### src/rtl/trisc2_control.sv
// TRISC2 fetch-decode-execute sequencer producing the c0..c14 control word.
// Optional single-step mode (step input, one instruction per pulse) is enabled by TRISC_SINGLE_STEP_EN.
module trisc2_control #(
  parameter int OPW = 4,
  parameter int CW  = 15
) (
  input  logic           clock,
  input  logic           clear_n,
  input  logic           startStop,
`ifdef TRISC_SINGLE_STEP_EN
  input  logic           step,
`endif
  input  logic [OPW-1:0] opcode,
  input  logic           zero,
  output logic [CW-1:0]  ctrl,
  output logic [3:0]     state,
  output logic           instr_done,
  output logic           halted
);

  typedef enum logic [3:0] {
    S_IDLE = 4'd0,
    S_F1   = 4'd1,
    S_F2   = 4'd2,
    S_F3   = 4'd3,
    S_DEC  = 4'd4,
    S_E1   = 4'd5,
    S_E2   = 4'd6,
    S_E3   = 4'd7,
    S_HALT = 4'd8
  } state_t;

  localparam logic [OPW-1:0] OP_LDA = OPW'(1);
  localparam logic [OPW-1:0] OP_ADD = OPW'(2);
  localparam logic [OPW-1:0] OP_SUB = OPW'(3);
  localparam logic [OPW-1:0] OP_STA = OPW'(4);
  localparam logic [OPW-1:0] OP_JMP = OPW'(5);
  localparam logic [OPW-1:0] OP_JZ  = OPW'(6);
  localparam logic [OPW-1:0] OP_OUT = OPW'(7);
  localparam logic [OPW-1:0] OP_HLT = OPW'(15);

  state_t         st;
  logic [OPW-1:0] op_q;
  logic           is_mem;
  logic           last;
  logic           go;
  logic           run_on;

  assign is_mem = (op_q >= OP_LDA) && (op_q <= OP_STA);
  assign last   = (st == S_E3) || ((st == S_E1) && !is_mem);

`ifdef TRISC_SINGLE_STEP_EN
  assign go     = startStop && step;
  assign run_on = 1'b0;
`else
  assign go     = startStop;
  assign run_on = startStop;
`endif

  always_ff @(posedge clock or negedge clear_n) begin
    if (!clear_n) begin
      st   <= S_IDLE;
      op_q <= '0;
    end else begin
      case (st)
        S_IDLE: if (go) st <= S_F1;
        S_F1:   st <= S_F2;
        S_F2:   st <= S_F3;
        S_F3:   st <= S_DEC;
        S_DEC: begin
          op_q <= opcode;
          st   <= (opcode == OP_HLT) ? S_HALT : S_E1;
        end
        S_E1:   st <= is_mem ? S_E2 : (run_on ? S_F1 : S_IDLE);
        S_E2:   st <= S_E3;
        S_E3:   st <= run_on ? S_F1 : S_IDLE;
        S_HALT: st <= S_HALT;
        default: st <= S_IDLE;
      endcase
    end
  end

  // Control word decode; bit 6 is reserved and never set.
  always_comb begin
    ctrl = '0;
    case (st)
      S_F1: ctrl[2] = 1'b1;
      S_F2: begin
        ctrl[4] = 1'b1;
        ctrl[0] = 1'b1;
      end
      S_F3: ctrl[7] = 1'b1;
      S_E1: begin
        case (op_q)
          OP_LDA, OP_ADD, OP_SUB: ctrl[3] = 1'b1;
          OP_STA: begin
            ctrl[3]  = 1'b1;
            ctrl[12] = 1'b1;
          end
          OP_JMP: ctrl[1] = 1'b1;
          OP_JZ:  ctrl[1] = zero;
          OP_OUT: ctrl[13] = 1'b1;
          default: ctrl = '0;
        endcase
      end
      S_E2: begin
        ctrl[4] = 1'b1;
        ctrl[5] = (op_q == OP_STA);
      end
      S_E3: begin
        case (op_q)
          OP_LDA: ctrl[8] = 1'b1;
          OP_ADD: begin
            ctrl[9]  = 1'b1;
            ctrl[11] = 1'b1;
          end
          OP_SUB: begin
            ctrl[10] = 1'b1;
            ctrl[11] = 1'b1;
          end
          default: ctrl = '0;
        endcase
      end
      S_HALT: ctrl[14] = 1'b1;
      default: ctrl = '0;
    endcase
  end

  assign state      = st;
  assign instr_done = last;
  assign halted     = (st == S_HALT);

endmodule
### config.mk
export PLATFORM = ihp-sg13g2
export DESIGN_NAME = trisc2_control
export DESIGN_NICKNAME = d
export VERILOG_FILES = /design/src/rtl/trisc2_control.sv
export SDC_FILE = /design/constraint.sdc
export NUM_CORES = 1
export LEC_CHECK = 0
export BUFFER_PORTS_ARGS = -buffer_cell sg13g2_buf_2
export CORE_AREA = 22 22 85 88
export DETAILED_ROUTE_END_ITERATION = 7
export DIE_AREA = 0 0 107 110
export HOLD_SLACK_MARGIN = 0.06
export PLACE_DENSITY = 0.48
export SLEW_MARGIN = 20
export SYNTH_ARGS = -nofsm -noshare
export SYNTH_HDL_FRONTEND = slang
export SYNTH_SLANG_ARGS = --single-unit
### constraint.sdc
create_clock -name clock -period 1.25 [get_ports clock]
set_clock_uncertainty 0.15 [all_clocks]
set_input_delay 0.0625 -clock clock [delete_from_list [all_inputs] [get_ports clock]]
set_output_delay 0.0625 -clock clock [all_outputs]
set_load 0.005 [all_outputs]
Word level (Yosys, flattened, before mapping)
Cells that the tools add are included.
W data, S select, Z words.
- flip-flop bits (word level): 8
- bits of input ports: 8
- output and inout bits: 21
- reductions and logical operators: 8
- multiplexer cells: 22
- equal/unequal tests: 17
- $lt $le $gt $ge: 2
- operators by type and width (kind ; count):
    $pmux W4 S9 ; 1
    $eq A4 B3 Y1 const B ; 8
    $eq A4 B2 Y1 const B ; 4
    $mux W1 ; 16
    $mux W4 ; 3
    $pmux W6 S2 ; 1
    $eq A4 B1 Y1 const B ; 2
    $eq A4 B4 Y1 const B ; 2
    $ge A4 B1 Y1 const B ; 1
    $le A4 B3 Y1 const B ; 1
    $logic_not A4 Y1 ; 1
    $reduce_or A2 Y1 ; 2
    $reduce_or A4 Y1 ; 1
    $logic_and A1 B1 Y1 ; 2
    $ne A2 B2 Y1 const B ; 1
    $pmux W1 S2 ; 1
    $logic_not A1 Y1 ; 1
    $logic_or A1 B1 Y1 ; 1

Logic depth before layout (Yosys ltp)
Gate-level depths: netlist (run 1).
- word-level depth: 5
- depth in mapped cells: 4
- gate-level depth less buffers: 3

Worst setup path before layout (run 1)
Ideal clock, no wire load.
- path type: reg2reg
- from: register op_q[0]
- to: register st[2], in the netlist state[2]
- arrival time: 0.607 ns
- data required time: 0.960 ns
- setup time: 0.140 ns
- setup slack: 0.354 ns
- cell stages (with the launch flop): 4
- period minus slack after synthesis: 0.896 ns
- path through: dfrbpq_1 o21ai_1 nand3_1 a221oi_1
- word-level cells in the longest chain between the ends: 4
- elaborated cells on any way between the ends: 5
- ends and longest elaborated chain (item ; RTL line ; RTL):
    from (decl) ; 43 ; logic [OPW-1:0] op_q;
    from (signal assigned) ; 71 ; op_q <= opcode;
    $ge A4 B1 Y1 / $le A4 B3 Y1 (equally long branches) ; 49 ; assign is_mem = (op_q >= OP_LDA) && (op_q <= OP_STA);
    $logic_and A1 B1 Y1 * ; 49 ;
    $mux W4 * ; 74 ; S_E1: st <= is_mem ? S_E2 : (run_on ? S_F1 : S_IDLE);
    $pmux W4 S9 * ; 65 ; case (st)
    to (signal assigned) ; 72 ; st <= (opcode == OP_HLT) ? S_HALT : S_E1;
    to (signal assigned) ; 74 ;
    to (signal assigned) ; 76 ; S_E3: st <= run_on ? S_F1 : S_IDLE;
    to (decl) ; 42 ; state_t st;
Mark *: on every way between the ends. The rest lies on a longest branch, timed or not.
A chain may end at the register's enable or synchronous reset.

Final worst setup path (run 1)
- from: register st[2], in the netlist state[2]
- to: output ctrl[13]
- word-level cells in the longest chain between the ends: 2
- elaborated cells on any way between the ends: 3
- ends and longest elaborated chain (item ; RTL line ; RTL):
    $eq A4 B3 Y1 ; 86 ; case (st)
    $pmux W6 S2 * ; 86 ;
    to (decl) ; 15 ; output logic [CW-1:0] ctrl,
Marks and branches as above.

==> metrics.txt, run 1 <==
Max Fclk=0.847 GHz; Max Transition Viols Final=0; initial antenna violation count=0; NumNets Final=123; CTS tree=built; design area=0.00146 mm2; die height=110 um; tap cells=0; Die ar.=0.0118 mm2; Levels on crit path=4; CP endpoint kind=primary output; worst min-delay path class=input port to primary output; top_reg_cell synth=dfrbpq_1; count leader, synth=dfrbpq_1; Post-synth top cells=8 x dfrbpq_1, 6 x nor2_1, 5 x inv_1; CTS H-Tree Depth=1; multiplexer share of the synthesized area=7.17%; Num CTS Buffers=3; Reg area=394 um2; CP arrival=0.97 ns; Slew @ Worst Pin=0.244 ns; WHS Path Cells=4; Vias=about 620; drt wl/cell=25.0 um; Post-Synthesis Net Count=78; max-fanout violation count=0; Buf/Inv on CP=1; die span in x=107 um; Worst slew margin=about nine tenths; XOR/XNOR share of the synthesized area=0%; largest cells by area after synthesis=dfrbpq_1 38%, mux2_1 5.2%, a221oi_1 4.2%, nor2_1 4.2%, nand3b_1 3.7%; Crit Path Max Fanout=8; Crit path max-delay family=simple AND/OR/NAND/NOR gates; WP data required=1.04 ns; Synth Register Bits=8; multi-input logic area=572 um2; leak pwr=167 nW; largest net degree at the start of global routing=9; crit-path max cell delay=0.23 ns; R2R depth=4; Clock Latency Late Sink=0.15 ns; Starting DRT DRC Count=22; ant diodes=0; Compound-Gate Fraction of Synth Area=7.17%; first-pass GRT wire length=4.45 mm; core area=0.00404 mm2; post-synthesis simple-gate area fraction=40.4%; Final Hold Fails=0; Max Cap Viol=0; Initial Util=25.7%; Mapped Cells=70; status=finished, final reports clean; Final ANT Viol Nets=0; clock slew at reported path FFs=~0.05 ns; Max clock buf depth=2; placed insts=100; clock sink count=8; Ys Warns=1; DRC=0; gr ovfl total=0; Syn Area/Cell=14.8 um2; share of cells above drive strength 1=34.5%; dpl hpwl=2.30 mm; Total GRT Usage=around 3.6%; unique cell type count in the Yosys netlist=29; Pwr Total=1.33 mW; Placer Congestion=0.506; Tmin final=around 1.2 ns; vias in the first global route=650; CP Cell Sequence=nor2b_2 > nand4_1 > nor3_1 > buf_2; Pre-antenna DRT Iters=4; fillers=between 200 and 300; PortBufs=27; largest family of logic cells by synthesized area=simple AND/OR/NAND/NOR gates; post-synthesis sequential area ratio=37.8%; Mapped Area=0.00104 mm2; root buf cell=buf_2; fin cells=between 100 and 150; area leader, netlist=dfrbpq_1; I/O pins=29; Power Density=908 mW/mm2; Worst VDD drop=5.46 mV; crit start category=flip-flop; area grow syn2layout=41.1%; Placed Instance Area=0.00129 mm2; FP Rows=17; WS Path Type=flip-flop to primary output; unrepaired setup endpoints after global routing=yes; Final setup viols=0; slowest CP cell=dfrbpq_2; final wirelength=2.83 mm; Final Cycle Share=94.5%; vias per cell=5.51; post-synth top area share=37.8%; internal reg-to-reg setup slack=0.23 ns
-- cell usage in the layout (no fill, tap or decap), drive strengths merged, types with 4 or more instances in the layout --
cell type and count:
buf 41, dfrbpq 8, nor2 6, dlygate4sd3 6, inv 5, nand2b 4, nor3 4, and2 4
nor4 4, mux2 4, nand2 4
-- cells by family after synthesis --
| family | after synthesis |
|---|---|
| simple gates | 42 |
| buf+inv | 9 |
| flops | 8 |
| compound gates | 6 |
| mux | 4 |
| other cells | 1 |
-- registers in the layout, indices dropped and copies added, names as in the netlist --
signal	flops
op_q	4
state	4
-- final timing paths --
path                       startpoint  endpoint
max                          state[2]  ctrl[13]
min                              zero   ctrl[1]
max reg2reg                  state[2]   op_q[3]
min reg2reg                  state[3]  state[1]
max in group asynchronous     clear_n   op_q[2]
min in group asynchronous     clear_n  state[2]
-- layout make-up --
type                            count  share of cell area (%)
Multi-Input combinational cell     52                    39.0
Timing Repair Buffer               44                    29.9
Sequential cell                     8                    26.9
Clock buffer                        3                    1.86
Inverter                            5                    1.86
Tie cell                            1                   0.496
-- what timing repair did --
item                                   CTS  global route
pin swaps                                2             3
setup endpoints to repair                3            13
endpoints found under the hold margin   13             0
hold buffers                             6             0
gates resized for setup                  0             4
setup buffers                            2             2
-- metrics by stage --
step / utilization [%] / hold slack, ns / worst slack [ns] / TNS (ns)
global route: 36.2 / 0.241 / -0.00933 / -0.0170
finish: 36.2 / 0.211 / 0.0692 / 0
floorplan: - / 0.00951 / 0.354 / 0
detailed placement: 31.9 / 0.115 / 0.139 / 0
CTS: 35.4 / 0.214 / 0.00399 / 0
global placement: 31.9 / 0.118 / 0.174 / 0
-- where the power goes --
group / internal, mW / total [mW] / switching, mW
Combinational: 0.336 / 0.626 / 0.290
Clock: 0.0474 / 0.101 / 0.0538
Sequential: 0.505 / 0.603 / 0.0978
-- worst register-to-register path, stage by stage, from the launching register on --
cell	delay, ns
dfrbpq_2	0.23
nor2b_2	0.13
buf_1	0.12
nand2_2	0.11
mux2_1	0.16
-- routing by layer --
| metal | part of all wire (%) | routed length, um | global-route usage, % | vias to the layer above |
|---|---|---|---|---|
| Metal4 | 0.60 | 17 | 0 | 0 |
| Metal3 | 44 | 1250 | 4.84 | 4 |
| Metal2 | 55 | 1560 | 9.97 | 283 |
| Metal1 | - | - | - | 336 |
| Metal5 | 0 | 0 | 0 | - |
(Power assumes the default switching activity.)
==> run 2, diff against run 1 <==
--- a/config.mk
+++ b/config.mk
@@ -6,9 +6,9 @@
 export NUM_CORES = 1
 export LEC_CHECK = 0
 export BUFFER_PORTS_ARGS = -buffer_cell sg13g2_buf_2
-export CORE_AREA = 22 22 85 88
+export CORE_AREA = 18 18 81 84
 export DETAILED_ROUTE_END_ITERATION = 7
-export DIE_AREA = 0 0 107 110
+export DIE_AREA = 0 0 99 102
 export HOLD_SLACK_MARGIN = 0.06
 export PLACE_DENSITY = 0.48
 export SLEW_MARGIN = 20
==> metrics.txt, run 2 (synthesis results as in run 1) <==
area grow syn2layout=39.2%; Vias=around 600; first-pass GRT wire length=4.06 mm; worst min-delay path class=input port to primary output; Worst slew margin=89.5%; Pwr Total=around 1.3 mW; Slew @ Worst Pin=between 0.2 and 0.3 ns; Fin Hold WS=0.210 ns; Psw=0.442 mW; die height=102 um; NumNets Final=around 120; CTS tree=built; vias in the first global route=613; crit start category=flip-flop; clock sink count=8; Final Core Density=36.0%; CP endpoint kind=primary output; sequential share of power=between 40% and 50%; Final Cycle Share=between 90% and 100%; unrepaired setup endpoints after global routing=yes; drt wl/cell=24.4 um; GR Util Metal4=0%; Metal3 Use GR=5.61%; core area=0.00401 mm2; design area=0.00144 mm2; Placer Congestion=0.471; setup TNS=0 ns; vias per cell=5.44; Metal2 usage=10.1%; I/O pins=29; tap cells=0; Worst VDD drop=4.34 mV; final wirelength=2.71 mm; Clock Latency Late Sink=roughly 0.15 ns; final worst slack=0.0469 ns; Max Fclk=0.831 GHz; gr ovfl total=0; Total GRT Usage=3.82%; Num CTS Buffers=3; Power Density=905 mW/mm2; CP arrival=between 0.9 and 1 ns; Final setup viols=0; largest net degree at the start of global routing=9; Max Transition Viols Final=0; Crit Path Max Fanout=7; WP data required=1.04 ns; Logic pwr share=45.3%; placed insts=99; Starting DRT DRC Count=16; Placed Instance Area=0.00128 mm2; WS Path Type=flip-flop to primary output; GR peak layer=Metal2; Die ar.=0.0101 mm2; initial antenna violation count=0; clock share of power=8.0%; share of cells above drive strength 1=~34%; Initial Util=25.9%; fin cells=111; root buf cell=buf_2; PortBufs=27; status=finished, final reports clean; FP Rows=17; leak pwr=164 nW; CTS H-Tree Depth=1; DRC=0; Place WS=approximately 0.19 ns; Internal Power=0.865 mW; ant diodes=0; commonest non-fill, non-tap cell in the layout=buf_2; Final ANT Viol Nets=0; clock slew at reported path FFs=0.05 ns; most frequent cells in the layout=30 x buf_2, 9 x buf_1, 6 x nor2_1, 6 x dlygate4sd3_1, 6 x dfrbpq_1; die span in x=~99 um; max-fanout violation count=0; Tmin final=1.20 ns; dpl hpwl=2.15 mm; Max Cap Viol=0; Net Sw Frac=33.8%; Max clock buf depth=2; Pre-antenna DRT Iters=4; Final Hold Fails=0
## run 2: layout make-up
| type | instances | area [um2] |
|---|---|---|
| clock buffers | 3 | 27.2 |
| fillers | 283 | 2570 |
| inverters | 5 | 27.2 |
| multi-input cells | 52 | 579 |
| flip-flops and latches | 8 | 396 |
| tie cells | 1 | 7.26 |
| repair buffers | 42 | 408 |
## run 2: timing repair
action | CTS | global route
setup endpoints to repair | 0 | 7
setup buffers | 0 | 3
hold endpoints to repair | 13 | 0
gates resized for setup | 0 | 3
hold buffers | 6 | 0
## run 2: critical path: stages (launching register included)
cell      delay [ns]
dfrbpq_1        0.20
buf_1           0.14
buf_1           0.12
nor4_1          0.22
buf_2           0.16
## run 2: worst paths after layout
check	from	end	slack, ns	cells past startpoint
worst max-delay path	state[2]	ctrl[14]	0.05	4
worst min-delay path	zero	ctrl[1]	0.21	4
worst max register to register	state[2]	state[3]	0.18	4
worst min register to register	op_q[3]	op_q[3]	0.23	1
max in group asynchronous	clear_n	op_q[2]	0.54	2
min in group asynchronous	clear_n	state[1]	0.38	2
## run 2: per-layer routing
metal	part of all wire [%]	wire (um)
Metal5	0	0
Metal4	0.78	21
Metal3	42	1130
Metal2	57	1550
## run 2: power by group through the flow
stage	registers [mW]	logic, mW	clock network, mW
after detailed placement	0.604	0.562	0
after floorplan	0.584	0.384	0
final	0.611	0.592	0.104
after global routing	0.626	0.661	0.117
after CTS	0.600	0.576	0.104
after global placement	0.606	0.556	0
==> run 3, diff against run 2 <==
--- a/config.mk
+++ b/config.mk
@@ -11,6 +11,7 @@
 export DIE_AREA = 0 0 99 102
 export HOLD_SLACK_MARGIN = 0.06
 export PLACE_DENSITY = 0.48
+export RECOVER_POWER = 100
 export SLEW_MARGIN = 20
 export SYNTH_ARGS = -nofsm -noshare
 export SYNTH_HDL_FRONTEND = slang
==> metrics.txt, run 3 (synthesis results as in run 1) <==
status=finished, final reports clean; dpl hpwl=2.15 mm; CTS H-Tree Depth=1; CP Cell Sequence=buf_1 > buf_1 > nor4_1 > buf_2; R2R depth=4; PortBufs=27; Slew @ Worst Pin=0.263 ns; max-fanout violation count=0; Pre-antenna DRT Iters=4; Power Density=between 900 and 1000 mW/mm2; WS Path Type=flip-flop to primary output; first-pass GRT wire length=4.06 mm; vias in the first global route=just over 600; largest net degree at the start of global routing=9; unrepaired setup endpoints after global routing=yes; Num CTS Buffers=3; area grow syn2layout=39.0%; final wirelength=between 2 and 3 mm; Levels on crit path=4; Crit path max-delay family=buffers and inverters; Starting DRT DRC Count=21; CTS tree=built; crit-path max cell delay=0.22 ns; drt wl/cell=24.4 um; Worst slew margin=89.5%; die height=about 100 um; WHS Path Cells=4; gr ovfl total=0; Max clock buf depth=2; CP endpoint kind=primary output; NumNets Final=121; Placer Congestion=~0.47; worst min-delay path class=input port to primary output; final worst slack=0.0469 ns; Clock Latency Late Sink=0.15 ns; tap cells=0; die span in x=about 99 um; Max Transition Viols Final=0; root buf cell=buf_2; cell mode on critical path=buf_1; Final ANT Viol Nets=0; multi-input logic area=579 um2; Max Cap Viol=0; Max Fclk=0.831 GHz; DRC=0; ant diodes=0; Buf/Inv on CP=3; Final Core Density=36.0%; Crit Path Max Fanout=7; Vias=around 610; I/O pins=29; commonest non-fill, non-tap cell in the layout=buf_2; vias per cell=5.46; most frequent cells in the layout=29 x buf_2, 10 x buf_1, 6 x nor2_1, 6 x dlygate4sd3_1, 6 x dfrbpq_1; clock slew at reported path FFs=approximately 0.05 ns; Tmin final=1.20 ns; Final Hold Fails=0; leak pwr=roughly 160 nW; placed insts=99; CP arrival=0.99 ns; Die ar.=just over 0.01 mm2; core area=approximately 0.0040 mm2; crit start category=flip-flop; Place WS=between 0.15 and 0.2 ns; fin cells=111; slowest CP cell=nor4_1; Final Cycle Share=96.2%; Reg area=396 um2; WP data required=1.04 ns; initial antenna violation count=0; FP Rows=17; Initial Util=between 20% and 30%; fillers=284; share of cells above drive strength 1=33.3%; Worst VDD drop=4.34 mV; Final setup viols=0; clock sink count=8; Total GRT Usage=3.82%
## run 3: stage by stage
stage	hold slack [ns]	total power [mW]	TNS [ns]	area [um2]
final	0.210	1.31	0	1440
after global routing	0.237	1.40	-0.0650	1440
after CTS	0.210	1.28	0	1410
after detailed placement	0.117	1.17	0	1280
after global placement	0.114	1.16	0	1280
after floorplan	0.00951	0.968	0	1040
## run 3: cell type report
type,count,area share (%)
multi-input cells,52,40.1
flip-flops and latches,8,27.4
clock buffers,3,1.89
repair buffers,42,28.2
inverters,5,1.89
tie cells,1,0.503
## run 3: layer usage
layer	vias to the layer above	part of all wire, %	wire length (um)	GRT usage [%]
Metal1	332	-	-	-
Metal2	269	57	1550	10.1
Metal3	5	42	1140	5.61
Metal4	0	0.78	21	0
Metal5	-	0	0	0
## run 3: repair_timing
action / CTS / global route
endpoints found under the hold margin: 13 / 0
setup buffers: 0 / 3
resized for setup: 0 / 3
hold buffers: 6 / 0
endpoints found under the setup margin: 0 / 7
## run 3: final timing paths
| kind | start | endpoint | slack [ns] |
|---|---|---|---|
| setup / recovery | state[2] | ctrl[14] | 0.05 |
| hold reg to reg | op_q[3] | op_q[3] | 0.23 |
| max in group asynchronous | clear_n | op_q[2] | 0.44 |
| min in group asynchronous | clear_n | state[1] | 0.49 |
| hold / removal | zero | ctrl[1] | 0.21 |
| setup reg to reg | state[2] | state[3] | 0.18 |
## run 3: worst min-delay path, cell delays in order
cell and delay [ns]:
buf_2 0.06, nand3_1 0.04, a21oi_1 0.06, buf_2 0.07
## run 3: report_power, final
group	switching, mW	internal [mW]
logic	0.283	0.309
clock network	0.0564	0.0475
registers	0.102	0.509
